<file path="src/rtl/riscv_run_monitor_if.sv">
// Bus bundle between the RISC-V run monitor and its driver: run control,
// core observation inputs and the pass/fail report.
interface riscv_run_monitor_if #(
    parameter int DATA_W   = 64,
    parameter int NUM_ELEM = 8,
    parameter int CNT_W    = 32
);
    localparam int IDX_W = (NUM_ELEM > 1) ? $clog2(NUM_ELEM) : 1;

    logic                         start;
    logic [DATA_W-1:0]            pc_in;
    logic [NUM_ELEM*DATA_W-1:0]   elem_flat;
    logic [NUM_ELEM*DATA_W-1:0]   exp_flat;
    logic                         core_reset;
    logic                         busy;
    logic                         done;
    logic                         pass;
    logic                         timeout;
    logic [IDX_W-1:0]             mismatch_idx;
    logic [CNT_W-1:0]             cycle_count;

    modport master (
        output start, pc_in, elem_flat, exp_flat,
        input  core_reset, busy, done, pass, timeout, mismatch_idx, cycle_count
    );

    modport slave (
        input  start, pc_in, elem_flat, exp_flat,
        output core_reset, busy, done, pass, timeout, mismatch_idx, cycle_count
    );
endinterface

</file>
<file path="src/rtl/riscv_run_monitor.sv">
// Run controller/checker for the pipelined RISC-V core: holds core reset, runs until
// the PC self-loops or the watchdog fires, then compares result words one per cycle.
module riscv_run_monitor #(
    parameter int DATA_W         = 64,
    parameter int NUM_ELEM       = 8,
    parameter int RESET_CYCLES   = 2,
    parameter int STABLE_CYCLES  = 4,
    parameter int TIMEOUT_CYCLES = 700,
    parameter int CNT_W          = 32
) (
    input logic               clk,
    input logic               reset,
    riscv_run_monitor_if.slave bus
);
    localparam int IDX_W  = (NUM_ELEM > 1) ? $clog2(NUM_ELEM) : 1;
    localparam int HOLD_W = $clog2(RESET_CYCLES + 1);
    localparam int STAB_W = $clog2(STABLE_CYCLES + 1);

    localparam logic [2:0] S_IDLE  = 3'd0;
    localparam logic [2:0] S_HOLD  = 3'd1;
    localparam logic [2:0] S_RUN   = 3'd2;
    localparam logic [2:0] S_CHECK = 3'd3;
    localparam logic [2:0] S_DONE  = 3'd4;

    localparam logic [HOLD_W-1:0] HOLD_LAST = HOLD_W'(RESET_CYCLES - 1);
    localparam logic [STAB_W-1:0] STAB_LAST = STAB_W'(STABLE_CYCLES - 1);
    localparam logic [CNT_W-1:0]  CNT_LAST  = CNT_W'(TIMEOUT_CYCLES - 1);
    localparam logic [IDX_W-1:0]  IDX_LAST  = IDX_W'(NUM_ELEM - 1);

    logic [2:0]        state;
    logic [HOLD_W-1:0] hold_cnt;
    logic [STAB_W-1:0] stable_cnt;
    logic [DATA_W-1:0] prev_pc;
    logic              prev_valid;
    logic [IDX_W-1:0]  chk_idx;
    logic              pass_r;
    logic              timeout_r;
    logic [IDX_W-1:0]  mis_idx_r;
    logic [CNT_W-1:0]  cnt_r;

    logic [CNT_W-1:0]  cnt_inc;
    logic              pc_same;
    logic              halt;
    logic [DATA_W-1:0] cur_elem;
    logic [DATA_W-1:0] cur_exp;

    always_comb begin
        cnt_inc  = (&cnt_r) ? cnt_r : cnt_r + 1'b1;
        pc_same  = prev_valid && (bus.pc_in == prev_pc);
        // halt is the cycle on which the stable run reaches STABLE_CYCLES
        halt     = pc_same && (stable_cnt == STAB_LAST);
        cur_elem = bus.elem_flat[chk_idx*DATA_W +: DATA_W];
        cur_exp  = bus.exp_flat[chk_idx*DATA_W +: DATA_W];
    end

    always_ff @(posedge clk or negedge reset) begin
        if (!reset) begin
            state      <= S_IDLE;
            hold_cnt   <= '0;
            stable_cnt <= '0;
            prev_pc    <= '0;
            prev_valid <= 1'b0;
            chk_idx    <= '0;
            pass_r     <= 1'b0;
            timeout_r  <= 1'b0;
            mis_idx_r  <= '0;
            cnt_r      <= '0;
        end else begin
            case (state)
                S_IDLE, S_DONE: begin
                    if (bus.start) begin
                        state      <= S_HOLD;
                        hold_cnt   <= '0;
                        stable_cnt <= '0;
                        prev_valid <= 1'b0;
                        pass_r     <= 1'b0;
                        timeout_r  <= 1'b0;
                        mis_idx_r  <= '0;
                        cnt_r      <= '0;
                    end
                end
                S_HOLD: begin
                    if (hold_cnt == HOLD_LAST) begin
                        state <= S_RUN;
                    end else begin
                        hold_cnt <= hold_cnt + 1'b1;
                    end
                end
                S_RUN: begin
                    cnt_r      <= cnt_inc;
                    prev_pc    <= bus.pc_in;
                    prev_valid <= 1'b1;
                    stable_cnt <= pc_same ? stable_cnt + 1'b1 : '0;
                    if (halt) begin
                        state   <= S_CHECK;
                        chk_idx <= '0;
                    end else if (cnt_inc == CNT_LAST) begin
                        state     <= S_DONE;
                        timeout_r <= 1'b1;
                        pass_r    <= 1'b0;
                    end
                end
                S_CHECK: begin
                    if (cur_elem != cur_exp) begin
                        state     <= S_DONE;
                        pass_r    <= 1'b0;
                        mis_idx_r <= chk_idx;
                    end else if (chk_idx == IDX_LAST) begin
                        state  <= S_DONE;
                        pass_r <= 1'b1;
                    end else begin
                        chk_idx <= chk_idx + 1'b1;
                    end
                end
                default: state <= S_IDLE;
            endcase
        end
    end

    assign bus.core_reset   = (state == S_IDLE) || (state == S_HOLD);
    assign bus.busy         = (state == S_HOLD) || (state == S_RUN) || (state == S_CHECK);
    assign bus.done         = (state == S_DONE);
    assign bus.pass         = pass_r;
    assign bus.timeout      = timeout_r;
    assign bus.mismatch_idx = mis_idx_r;
    assign bus.cycle_count  = cnt_r;
endmodule
</file>
<file path="src/flat_wrapper.sv">
// flat-port wrapper written by rule: the top's interface ports become plain ports
module riscv_run_monitor_flat 
#(
    parameter int DATA_W         = 64,
    parameter int NUM_ELEM       = 8,
    parameter int RESET_CYCLES   = 2,
    parameter int STABLE_CYCLES  = 4,
    parameter int TIMEOUT_CYCLES = 700,
    parameter int CNT_W          = 32
)
  (clk, reset, bus_start, bus_pc_in, bus_elem_flat, bus_exp_flat, bus_core_reset, bus_busy, bus_done, bus_pass, bus_timeout, bus_mismatch_idx, bus_cycle_count);
  riscv_run_monitor_if #(.DATA_W(DATA_W), .NUM_ELEM(NUM_ELEM), .CNT_W(CNT_W)) bus_i ();
  input logic clk;
  input logic reset;
  input wire logic [$bits(bus_i.start)-1:0] bus_start;
  input wire logic [$bits(bus_i.pc_in)-1:0] bus_pc_in;
  input wire logic [$bits(bus_i.elem_flat)-1:0] bus_elem_flat;
  input wire logic [$bits(bus_i.exp_flat)-1:0] bus_exp_flat;
  output wire logic [$bits(bus_i.core_reset)-1:0] bus_core_reset;
  output wire logic [$bits(bus_i.busy)-1:0] bus_busy;
  output wire logic [$bits(bus_i.done)-1:0] bus_done;
  output wire logic [$bits(bus_i.pass)-1:0] bus_pass;
  output wire logic [$bits(bus_i.timeout)-1:0] bus_timeout;
  output wire logic [$bits(bus_i.mismatch_idx)-1:0] bus_mismatch_idx;
  output wire logic [$bits(bus_i.cycle_count)-1:0] bus_cycle_count;
  assign bus_i.start = bus_start;
  assign bus_i.pc_in = bus_pc_in;
  assign bus_i.elem_flat = bus_elem_flat;
  assign bus_i.exp_flat = bus_exp_flat;
  assign bus_core_reset = bus_i.core_reset;
  assign bus_busy = bus_i.busy;
  assign bus_done = bus_i.done;
  assign bus_pass = bus_i.pass;
  assign bus_timeout = bus_i.timeout;
  assign bus_mismatch_idx = bus_i.mismatch_idx;
  assign bus_cycle_count = bus_i.cycle_count;
  riscv_run_monitor #(.DATA_W(DATA_W), .NUM_ELEM(NUM_ELEM), .RESET_CYCLES(RESET_CYCLES), .STABLE_CYCLES(STABLE_CYCLES), .TIMEOUT_CYCLES(TIMEOUT_CYCLES), .CNT_W(CNT_W)) u_core (.clk(clk), .reset(reset), .bus(bus_i));
endmodule
</file>
<file path="config.mk">
export PLATFORM = ihp-sg13g2
export DESIGN_NAME = riscv_run_monitor_flat
export DESIGN_NICKNAME = d
export VERILOG_FILES = /design/src/rtl/riscv_run_monitor_if.sv /design/src/rtl/riscv_run_monitor.sv /design/src/flat_wrapper.sv
export SDC_FILE = /design/constraint.sdc
export NUM_CORES = 1
export LEC_CHECK = 0
export ABC_AREA = 1
export ABC_CLOCK_PERIOD_IN_PS = 6100
export BUFFER_PORTS_ARGS = -buffer_cell sg13g2_buf_2
export CORE_AREA = 18 18 365 368
export CTS_CLUSTER_DIAMETER = 30
export DETAILED_ROUTE_END_ITERATION = 8
export DIE_AREA = 0 0 383 386
export PLACE_DENSITY_LB_ADDON = 0.05
export SLEW_MARGIN = 15
export SYNTH_ARGS = -nofsm -noshare
export SYNTH_HDL_FRONTEND = slang
export SYNTH_SLANG_ARGS = --single-unit
export TNS_END_PERCENT = 20
</file>
<file path="constraint.sdc">
create_clock -name clk -period 6.1 [get_ports clk]
set_input_delay 0.305 -clock clk [delete_from_list [all_inputs] [get_ports clk]]
set_output_delay 0.305 -clock clk [all_outputs]
set_load 0.005 [all_outputs]
</file>
==> impl_metrics.env, run 1 <==
export IMPL_cp_end_kind="flop"
export IMPL_metal4_length_um=10180
export IMPL_syn_inst=2738
export IMPL_dp_cells=3956
export IMPL_cp_required_ns=6.27
export IMPL_hold_path_class="input pin to flop"
export IMPL_portBuffers=1130
export IMPL_cts_setup_buffers=0
export IMPL_critPathMaxFanout=8
export IMPL_rrSetupSlack_ns=2.33
export IMPL_syn_area_per_cell_um2=10.33
export IMPL_max_cap_violations=0
export IMPL_tns_ns=0
export IMPL_drc_errors=0
export IMPL_start_kind="flop"
export IMPL_cts_htree_levels=5
export IMPL_cts_root_buf="buf_16"
export IMPL_first_pass_iters=5
export IMPL_cts_sinks=113
export IMPL_path_class="flop to flop"
export IMPL_rows=92
export IMPL_ioPinCount=1131
export IMPL_die_h_um=386
export IMPL_syn_to_final_growth_pct=45.92
export IMPL_dr_wl_metal3_um=90840
export IMPL_syn_num_nets=3829
export IMPL_die_area_um2=147800
export IMPL_r2r_cells=18
export IMPL_hold_viol_final=0
export IMPL_register_area_um2=5536
export IMPL_first_iter_violations=2100
export IMPL_cts_repair_resized=0
export IMPL_antenna_found_initial=12
export IMPL_rsz0062_at_grt="no"
export IMPL_layout_commonest_cell="buf_2"
export IMPL_die_x_um=383
export IMPL_syn_area_um2=28270
export IMPL_fin_ws_ns=2.326
export IMPL_hold_ws_ns=0.1753
export IMPL_p_total_uw=5146
export IMPL_synth_seq_cells=113
export IMPL_nFillCells=8791
export IMPL_clk_latency_ns=0.29
export IMPL_multi_input_area_um2=18830
export IMPL_coreArea_um2=120500
export IMPL_grt_usage=0.1570
export IMPL_violations="fanout limit"
export IMPL_dp_slack_ns=2.243
export IMPL_final_min_clock_period_ns=3.774
export IMPL_worst_pin_slew_ns=0.5968
export IMPL_wl_metal2_um=84550
export IMPL_cts_tree="done"
export IMPL_synthSimpleGateAreaFrac=0.3126
export IMPL_synth_cell_types=32
export IMPL_seq_area_frac_synth=0.1958
export IMPL_cts_inserted_buffers=49
export IMPL_max_clock_path_buffers=3
export IMPL_gp_congestion=0.7671
export IMPL_start_util=0.2346
export IMPL_fin_crit_sh=0.6187
export IMPL_finalNonFillerCells=4029
export IMPL_synth_comb_area_leader="simple AND/OR/NAND/NOR gates"
export IMPL_viasPerCell=6.175
export IMPL_final_cell_mix="buf_2, o21ai_1, inv_1"
export IMPL_p_leak_uw=5.069
export IMPL_critPathLaunch="u_core.chk_idx[0]$_DFFE_PN0P_"
export IMPL_first_global_vias=25170
export IMPL_synth_compound_area_frac=0.3028
export IMPL_synth_mux_area_frac=0.01733
export IMPL_synth_xor_area_frac=0.03337
export IMPL_setup_viol_count_final=0
export IMPL_ctsHoldBuffers=0
export IMPL_final_antenna_net_count=0
export IMPL_skew_ns=0.01609
export IMPL_reg2reg_from="u_core.chk_idx[0]$_DFFE_PN0P_"
export IMPL_grt_overflow_total=0
export IMPL_whs_path_depth=2
export IMPL_slew_violations=0
export IMPL_grt_pass1_wl_um=242000
export IMPL_status="finished, violations left"
export IMPL_grt_max_degree=17
export IMPL_hpwl_um=168600
export IMPL_yosysWarnings=1
export IMPL_peakVddDrop_mv=3.555
export IMPL_fmax_mhz=265.0
export IMPL_drt_total_wl_um=186200
export IMPL_drv_fanout=1
export IMPL_maxSlewHeadroom=0.7620
export IMPL_p_per_area_nw_per_um2=124.7
export IMPL_arrival_ns=3.94
export IMPL_via_count=24880
export IMPL_drive_gt1_frac=0.3002
export IMPL_num_nets_final=5098
export IMPL_path_clk_slew_ns=0.02
export IMPL_hp_start="bus_start"
export IMPL_num_tap_cells=0
export IMPL_wl_per_cell_um=46.22
[area by class of cell]
cell class                      instances  area share
Multi-Input combinational cell       2034      0.4565
Sequential cell                       113      0.1342
Clock inverter                         15    0.001979
Inverter                              366     0.04860
Clock buffer                           49     0.05388
Antenna cell                            9    0.001187
Timing Repair Buffer                 1443      0.3036
[flip-flops by register name, summed over array words and instances, names as in the netlist]
register,count
u_core.state,3
u_core.stable_cnt,3
u_core.bus.mismatch_idx,3
u_core.prev_valid,1
u_core.bus.timeout,1
u_core.bus.cycle_count,32
u_core.chk_idx,3
u_core.hold_cnt,2
u_core.bus.pass,1
u_core.prev_pc,64
[layer usage]
metal   up-vias  GRT usage  share of wire
Metal1    11790          -              -
Metal3      993     0.2738           0.49
Metal4       29    0.01132          0.055
Metal5        -   0.004589         0.0035
Metal2    12070     0.3454           0.45
[power breakdown]
part	switching, µW	internal [µW]	total (µW)
logic	1380	817	2200
clock network	377	1170	1550
registers	82.9	1320	1400
[logic make-up (layout without fill, tap and decap cells)]
family | after synthesis | in the layout
AOI/OAI and AO/OA | 915 | 915
xor gates and xnor gates | 65 | 65
buffers and inverters | 591 | 1873
DFF | 113 | 113
muxes | 27 | 27
other | 0 | 9
and+or+nand+nor | 1027 | 1027
[synth_stat cells]
library cell | n | area, µm²
a21o_1 | 10 | 127.0
a21oi_1 | 355 | 3221
a221oi_1 | 31 | 450.0
a22oi_1 | 31 | 336.3
and2_1 | 6 | 54.43
and4_1 | 1 | 14.52
buf_1 | 183 | 1328
buf_2 | 24 | 217.7
buf_4 | 8 | 116.1
buf_8 | 10 | 235.9
dfrbpq_1 | 113 | 5536
inv_1 | 359 | 1954
inv_2 | 7 | 50.80
mux2_1 | 27 | 489.9
nand2_1 | 198 | 1437
nand2_2 | 8 | 87.09
nand2b_1 | 279 | 2531
nand3_1 | 156 | 1415
nand3b_1 | 7 | 88.91
nand4_1 | 47 | 511.7
nor2_1 | 209 | 1517
nor2_2 | 4 | 43.55
nor2b_1 | 14 | 127.0
nor2b_2 | 1 | 12.70
nor3_1 | 48 | 435.5
nor3_2 | 6 | 97.98
nor4_1 | 39 | 424.6
o21ai_1 | 488 | 4427
or2_1 | 3 | 27.22
or3_1 | 1 | 12.70
xnor2_1 | 45 | 653.2
xor2_1 | 20 | 290.3
[worst max-delay path, stage by stage (launching register included)]
cell and delay (ns):
dfrbpq_1 0.27, buf_1 0.22, inv_1 0.33, buf_1 0.26, buf_1 0.23, buf_1 0.22
a21oi_1 0.07, o21ai_1 0.08, a21oi_1 0.27, nand3b_1 0.22, xnor2_1 0.13, nor2_1 0.17
nand4_1 0.13, nor2_1 0.23, nor2b_1 0.17, nand2_1 0.16, nand2_1 0.18, nand2_1 0.15
mux2_1 0.14
[worst paths after layout]
kind                                                          endpoint
worst max-delay path                     u_core.chk_idx[0]$_DFFE_PN0P_
worst min-delay path                    u_core.hold_cnt[1]$_DFFE_PN0P_
worst max register to register           u_core.chk_idx[0]$_DFFE_PN0P_
worst min register to register          u_core.hold_cnt[1]$_DFFE_PN0P_
max in group asynchronous               u_core.prev_pc[63]$_DFFE_PN0P_
min in group asynchronous       u_core.bus.cycle_count[22]$_DFFE_PN0P_
[stage by stage]
stage               cell area [µm²]  utilization
CTS                           41210       0.3419
detailed placement            38900       0.3228
finish                        41250       0.3423
global route                  41250       0.3423
global placement              38900       0.3228
floorplan                     28270            -
Power figures use the tool's default switching activity.
==> run 2: changes to the inputs <==
--- a/config.mk
+++ b/config.mk
@@ -6,12 +6,12 @@
 export NUM_CORES = 1
 export LEC_CHECK = 0
 export ABC_AREA = 1
-export ABC_CLOCK_PERIOD_IN_PS = 6100
+export ABC_CLOCK_PERIOD_IN_PS = 3300
 export BUFFER_PORTS_ARGS = -buffer_cell sg13g2_buf_2
-export CORE_AREA = 18 18 365 368
+export CORE_AREA = 18 18 364 367
 export CTS_CLUSTER_DIAMETER = 30
 export DETAILED_ROUTE_END_ITERATION = 8
-export DIE_AREA = 0 0 383 386
+export DIE_AREA = 0 0 382 385
 export PLACE_DENSITY_LB_ADDON = 0.05
 export SLEW_MARGIN = 15
 export SYNTH_ARGS = -nofsm -noshare
==> constraint.sdc (replaced) <==
create_clock -name clk -period 3.3 [get_ports clk]
set_input_delay 0.165 -clock clk [delete_from_list [all_inputs] [get_ports clk]]
set_output_delay 0.165 -clock clk [all_outputs]
set_load 0.005 [all_outputs]
==> run 2 against run 1 <==
Compared with the run above:
- the run still ends with fanout limit unresolved
- sequential cell count did not move
- total power is 87% higher
- register-to-register slack got worse by 2.1 ns
- largest cell class unchanged
- highest routed layer unchanged
==> impl_metrics.env, run 2 (synthesis gave the netlist of run 1 again) <==
export IMPL_max_cap_violations=0
export IMPL_first_iter_violations=2167
export IMPL_slew_violations=0
export IMPL_rows=92
export IMPL_peakVddDrop_mv=7.237
export IMPL_num_nets_final=5145
export IMPL_gp_congestion=0.7444
export IMPL_drt_total_wl_um=187400
export IMPL_coreArea_um2=120200
export IMPL_viasPerCell=6.148
export IMPL_setup_viol_count_final=0
export IMPL_hold_path_class="input pin to flop"
export IMPL_path_class="flop to flop"
export IMPL_path_cells="buf_1 > buf_1 > buf_1 > buf_1 > a21oi_1 > nor4_1 > xor2_1 > nand4_1 > nor3_1 > nand2_1 > nor3_1 > nand2_1 > nor3_2 > nor3_2 > nand2_2 > nand2_1 > nand2_2"
export IMPL_cts_inserted_buffers=49
export IMPL_hold_viol_final=0
export IMPL_cp_end_kind="flop"
export IMPL_p_total_uw=9633
export IMPL_drive_gt1_frac=0.3125
export IMPL_layout_commonest_cell="buf_2"
export IMPL_nFillCells=8742
export IMPL_final_min_clock_period_ns=3.060
export IMPL_cts_sinks=113
export IMPL_first_global_vias=25400
export IMPL_worst_pin_slew_ns=0.6276
export IMPL_cts_root_buf="buf_16"
export IMPL_die_x_um=382
export IMPL_wl_per_cell_um=46.04
export IMPL_die_area_um2=147100
export IMPL_cts_tree="done"
export IMPL_die_h_um=385
export IMPL_critPathSlowestCell="nor4_1"
export IMPL_clk_latency_ns=0.29
export IMPL_num_tap_cells=0
export IMPL_hpwl_um=169700
export IMPL_drv_fanout=1
export IMPL_path_delay_family="simple AND/OR/NAND/NOR gates"
export IMPL_skew_ns=0.01212
export IMPL_dr_wl_metal3_um=91820
export IMPL_rsz0062_at_grt="no"
export IMPL_slowest_delay_ns=0.26
export IMPL_grt_pass1_wl_um=244300
export IMPL_fmax_mhz=326.8
export IMPL_placed_area_um2=39440
export IMPL_start_kind="flop"
export IMPL_top_register="u_core.prev_pc"
export IMPL_stdcell_area_um2=41880
export IMPL_final_cell_mix="buf_2, o21ai_1, inv_1"
export IMPL_via_count=25030
export IMPL_grt_max_degree=17
export IMPL_drc_errors=0
export IMPL_status="finished, violations left"
export IMPL_cts_htree_levels=5
export IMPL_cp_required_ns=3.47
export IMPL_grt_overflow_total=0
export IMPL_antenna_found_initial=5
export IMPL_p_per_area_nw_per_um2=230.0
export IMPL_fin_crit_sh=0.9273
export IMPL_first_pass_iters=5
export IMPL_ioPinCount=1131
export IMPL_critPathMaxFanout=8
export IMPL_metal4_length_um=8942
export IMPL_p_leak_uw=5.022
export IMPL_violations="fanout limit"
export IMPL_syn_to_final_growth_pct=48.14
export IMPL_start_util=0.2352
export IMPL_crit_buf_inv=4
export IMPL_maxSlewHeadroom=0.7497
export IMPL_path_clk_slew_ns=0.02
export IMPL_grt_usage=0.1587
export IMPL_final_antenna_net_count=0
export IMPL_arrival_ns=3.23
export IMPL_portBuffers=1130
export IMPL_largest_reg_flops=64
export IMPL_wl_metal2_um=86010
export IMPL_crit_top_cell="buf_1"
export IMPL_max_clock_path_buffers=3
==> run 2: per-layer routing <==
layer,vias to the layer above,part of all wire,global-route usage
Metal1,11880,-,-
Metal4,24,0.048,0.006437
Metal3,937,0.49,0.2801
Metal2,12190,0.46,0.3521
Metal5,-,0.0035,0.002678
==> run 2: final cells by class <==
| class | count | area, µm² | share of cell area |
|---|---|---|---|
| multi-input cells | 2034 | 18880 | 0.4509 |
| repair buffers | 1490 | 13120 | 0.3133 |
| flip-flops and latches | 113 | 5538 | 0.1322 |
| clock buffers | 49 | 2223 | 0.05307 |
| inverters | 366 | 2016 | 0.04813 |
| clock inverters | 15 | 81.65 | 0.001949 |
| diodes | 4 | 21.77 | 0.0005199 |
==> run 2: report_power, final <==
part	switching, µW	internal, µW
Combinational	2550	1600
Clock	727	2160
Sequential	163	2430
Total	3440	6190
==> run 2: path summary, 6_finish.rpt <==
kind / depth (start not counted) / endpoint / slack [ns] / startpoint
max: 17 / u_core.state[2]$_DFFE_PN0P_ / 0.24 / u_core.chk_idx[2]$_DFFE_PN0P_
min: 3 / u_core.prev_pc[25]$_DFFE_PN0P_ / 0.05 / bus_pc_in[25]
max reg2reg: 17 / u_core.state[2]$_DFFE_PN0P_ / 0.24 / u_core.chk_idx[2]$_DFFE_PN0P_
min reg2reg: 2 / u_core.hold_cnt[1]$_DFFE_PN0P_ / 0.27 / u_core.hold_cnt[1]$_DFFE_PN0P_
max in group asynchronous: 4 / u_core.prev_pc[39]$_DFFE_PN0P_ / 2.26 / reset
min in group asynchronous: 1 / u_core.bus.cycle_count[8]$_DFFE_PN0P_ / 0.17 / reset
==> run 2: stage by stage <==
stage / setup WS, ns / util / hold slack (ns) / cells / setup TNS, ns
floorplan: 0.8721 / - / 0.2458 / 2738 / 0
global placement: -0.2077 / 0.3282 / 0.2704 / 4000 / -1.560
detailed placement: -0.1996 / 0.3282 / 0.2654 / 4000 / -1.357
CTS: 0.03554 / 0.3477 / 0.02046 / 4065 / 0
global route: 0.004515 / 0.3484 / 0.02157 / 4070 / 0
finish: 0.2399 / 0.3485 / 0.05320 / 4071 / 0
==> run 2: worst min-delay path: cells and delay by family <==
kind	cells	cell delay [ns]
buf+inv	1	0.06
simple gates	1	0.04
compound gates	1	0.04
==> run 2: what timing repair did <==
item                       4_1_cts  5_1_grt
hold buffers                     1        0
gates resized for setup          3       14
setup endpoints to repair       10       10
hold endpoints to repair         1        0
setup buffers                    0        2
pin swaps                        0        2
==> run 3: changes to the inputs <==
--- a/config.mk
+++ b/config.mk
@@ -6,12 +6,12 @@
 export NUM_CORES = 1
 export LEC_CHECK = 0
 export ABC_AREA = 1
-export ABC_CLOCK_PERIOD_IN_PS = 3300
+export ABC_CLOCK_PERIOD_IN_PS = 3540
 export BUFFER_PORTS_ARGS = -buffer_cell sg13g2_buf_2
-export CORE_AREA = 18 18 364 367
+export CORE_AREA = 18 18 365 368
 export CTS_CLUSTER_DIAMETER = 30
 export DETAILED_ROUTE_END_ITERATION = 8
-export DIE_AREA = 0 0 382 385
+export DIE_AREA = 0 0 383 386
 export PLACE_DENSITY_LB_ADDON = 0.05
 export SLEW_MARGIN = 15
 export SYNTH_ARGS = -nofsm -noshare
==> constraint.sdc (replaced) <==
create_clock -name clk -period 3.54 [get_ports clk]
set_input_delay 0.177 -clock clk [delete_from_list [all_inputs] [get_ports clk]]
set_output_delay 0.177 -clock clk [all_outputs]
set_load 0.005 [all_outputs]
==> run 3 against run 2 <==
Compared with the run above:
- the flow still finishes with violations (fanout limit)
- sequential cell count unchanged
- core utilization down 0.27 points
- largest power group unchanged
- largest cell class unchanged
- routed wire length about the same
- worst setup slack gained 0.16 ns
- via count grew 0.13%
- global-route usage down 0.068 points
- die area up 0.52%
- register-to-register slack improved by 0.16 ns
==> impl_metrics.env, run 3 (synthesis gave the netlist of run 1 again) <==
export IMPL_hold_ws_ns=0.05030
export IMPL_p_total_uw=8930
export IMPL_cts_inserted_buffers=49
export IMPL_first_global_vias=25490
export IMPL_multi_input_area_um2=18860
export IMPL_hold_viol_final=0
export IMPL_fin_crit_sh=0.8860
export IMPL_gp_congestion=0.7683
export IMPL_maxSlewHeadroom=0.8059
export IMPL_cp_end_kind="flop"
export IMPL_critPathMaxFanout=8
export IMPL_arrival_ns=3.31
export IMPL_path_cells="inv_1 > buf_8 > buf_2 > buf_1 > buf_1 > buf_1 > nand2b_1 > nand3_1 > a21oi_1 > nor3_1 > xnor2_1 > nor2_1 > nand4_1 > nor2_1 > nor2b_1 > nand2_2 > nor3_2 > nor3_2 > nand2_2 > nand2_1 > nand2_2"
export IMPL_layout_commonest_cell="buf_2"
export IMPL_antenna_found_initial=10
export IMPL_drc_errors=0
export IMPL_p_per_area_nw_per_um2=214.3
export IMPL_setup_viol_count_final=0
export IMPL_max_cap_violations=0
export IMPL_ctsHoldBuffers=0
export IMPL_coreArea_um2=120500
export IMPL_clk_latency_ns=0.30
export IMPL_hpwl_um=169400
export IMPL_skew_ns=0.01774
export IMPL_cts_tree="done"
export IMPL_final_antenna_net_count=0
export IMPL_crit_cells=21
export IMPL_placed_area_um2=39310
export IMPL_r2r_cells=21
export IMPL_cts_htree_levels=5
export IMPL_violations="fanout limit"
export IMPL_drive_gt1_frac=0.3062
export IMPL_peakVddDrop_mv=7.425
export IMPL_slew_violations=0
export IMPL_first_pass_iters=5
export IMPL_largest_reg_flops=64
export IMPL_whs_path_depth=2
export IMPL_die_x_um=383
export IMPL_cts_setup_buffers=0
export IMPL_crit_buf_inv=6
export IMPL_cts_root_buf="buf_16"
export IMPL_stdcell_area_um2=41680
export IMPL_drt_total_wl_um=187500
export IMPL_die_h_um=386
export IMPL_critPathSlowestCell="dfrbpq_2"
export IMPL_num_tap_cells=0
export IMPL_num_nets_final=5128
export IMPL_path_delay_family="simple AND/OR/NAND/NOR gates"
export IMPL_start_util=0.2346
export IMPL_portBuffers=1130
export IMPL_register_area_um2=5538
export IMPL_viasPerCell=6.179
export IMPL_grt_pass1_wl_um=243500
export IMPL_finalNonFillerCells=4056
export IMPL_tns_ns=0
export IMPL_drv_fanout=1
export IMPL_status="finished, violations left"
export IMPL_via_count=25060
export IMPL_grt_overflow_total=0
export IMPL_slowest_delay_ns=0.28
export IMPL_start_kind="flop"
export IMPL_path_class="flop to flop"
export IMPL_syn_to_final_growth_pct=47.41
export IMPL_rsz0062_at_grt="no"
export IMPL_die_area_um2=147800
export IMPL_top_register="u_core.prev_pc"
export IMPL_path_clk_slew_ns=0.02
export IMPL_grt_max_degree=17
export IMPL_cp_required_ns=3.72
export IMPL_rows=92
export IMPL_worst_pin_slew_ns=0.4868
export IMPL_final_min_clock_period_ns=3.137
export IMPL_ioPinCount=1131
export IMPL_final_cell_mix="buf_2, o21ai_1, inv_1"
export IMPL_p_leak_uw=5.051
export IMPL_dp_cells=3986
export IMPL_fmax_mhz=318.8
export IMPL_hold_path_class="input pin to flop"
export IMPL_grt_usage=0.1580
export IMPL_first_iter_violations=2146
export IMPL_nFillCells=8752
export IMPL_max_clock_path_buffers=3
export IMPL_cts_sinks=113
export IMPL_wl_per_cell_um=46.22
run 3: per-layer routing:
metal | global-route usage | wire (µm) | part of all wire | up-vias
Metal3 | 0.2754 | 90530 | 0.48 | 966
Metal2 | 0.3479 | 84970 | 0.45 | 12170
Metal1 | - | - | - | 11850
Metal5 | 0.004178 | 1283 | 0.0068 | -
Metal4 | 0.01161 | 10700 | 0.057 | 71
run 3: repair_timing:
item | in CTS | in global routing
gates resized for setup | 0 | 7
hold endpoints to repair | 0 | 0
setup endpoints to repair | 0 | 10
run 3: path summary, 6_finish.rpt:
path                                                start                                endpoint  slack, ns
setup reg to reg            u_core.chk_idx[2]$_DFFE_PN0P_             u_core.state[1]$_DFFE_PN0P_       0.40
max in group asynchronous                           reset  u_core.bus.mismatch_idx[2]$_DFFE_PN0P_       2.46
min in group asynchronous                           reset          u_core.prev_pc[60]$_DFFE_PN0P_       0.22
hold reg to reg            u_core.hold_cnt[1]$_DFFE_PN0P_          u_core.hold_cnt[1]$_DFFE_PN0P_       0.27
hold / removal                                  bus_start          u_core.hold_cnt[1]$_DFFE_PN0P_       0.05
setup / recovery            u_core.chk_idx[2]$_DFFE_PN0P_             u_core.state[1]$_DFFE_PN0P_       0.40
run 3: power breakdown:
group	total [µW]	switching, µW	internal (µW)
Combinational	3820	2340	1480
Clock	2690	671	2010
Sequential	2420	156	2270
run 3: through the flow:
step             util  setup slack (ns)
2_1_floorplan       -             1.112
3_3_place_gp   0.3261            0.1621
3_5_place_dp   0.3261           0.06948
4_1_cts        0.3453           0.05430
5_1_grt        0.3457           0.05962
6_report       0.3458            0.4034
run 3: layout make-up:
| type | instances | share of cell area |
|---|---|---|
| multi-input cells | 2034 | 0.4526 |
| repair buffers | 1473 | 0.3103 |
| flip-flops and latches | 113 | 0.1329 |
| clock buffers | 49 | 0.05333 |
| inverters | 366 | 0.04819 |
| clock inverters | 15 | 0.001959 |
| diodes | 6 | 0.0007836 |
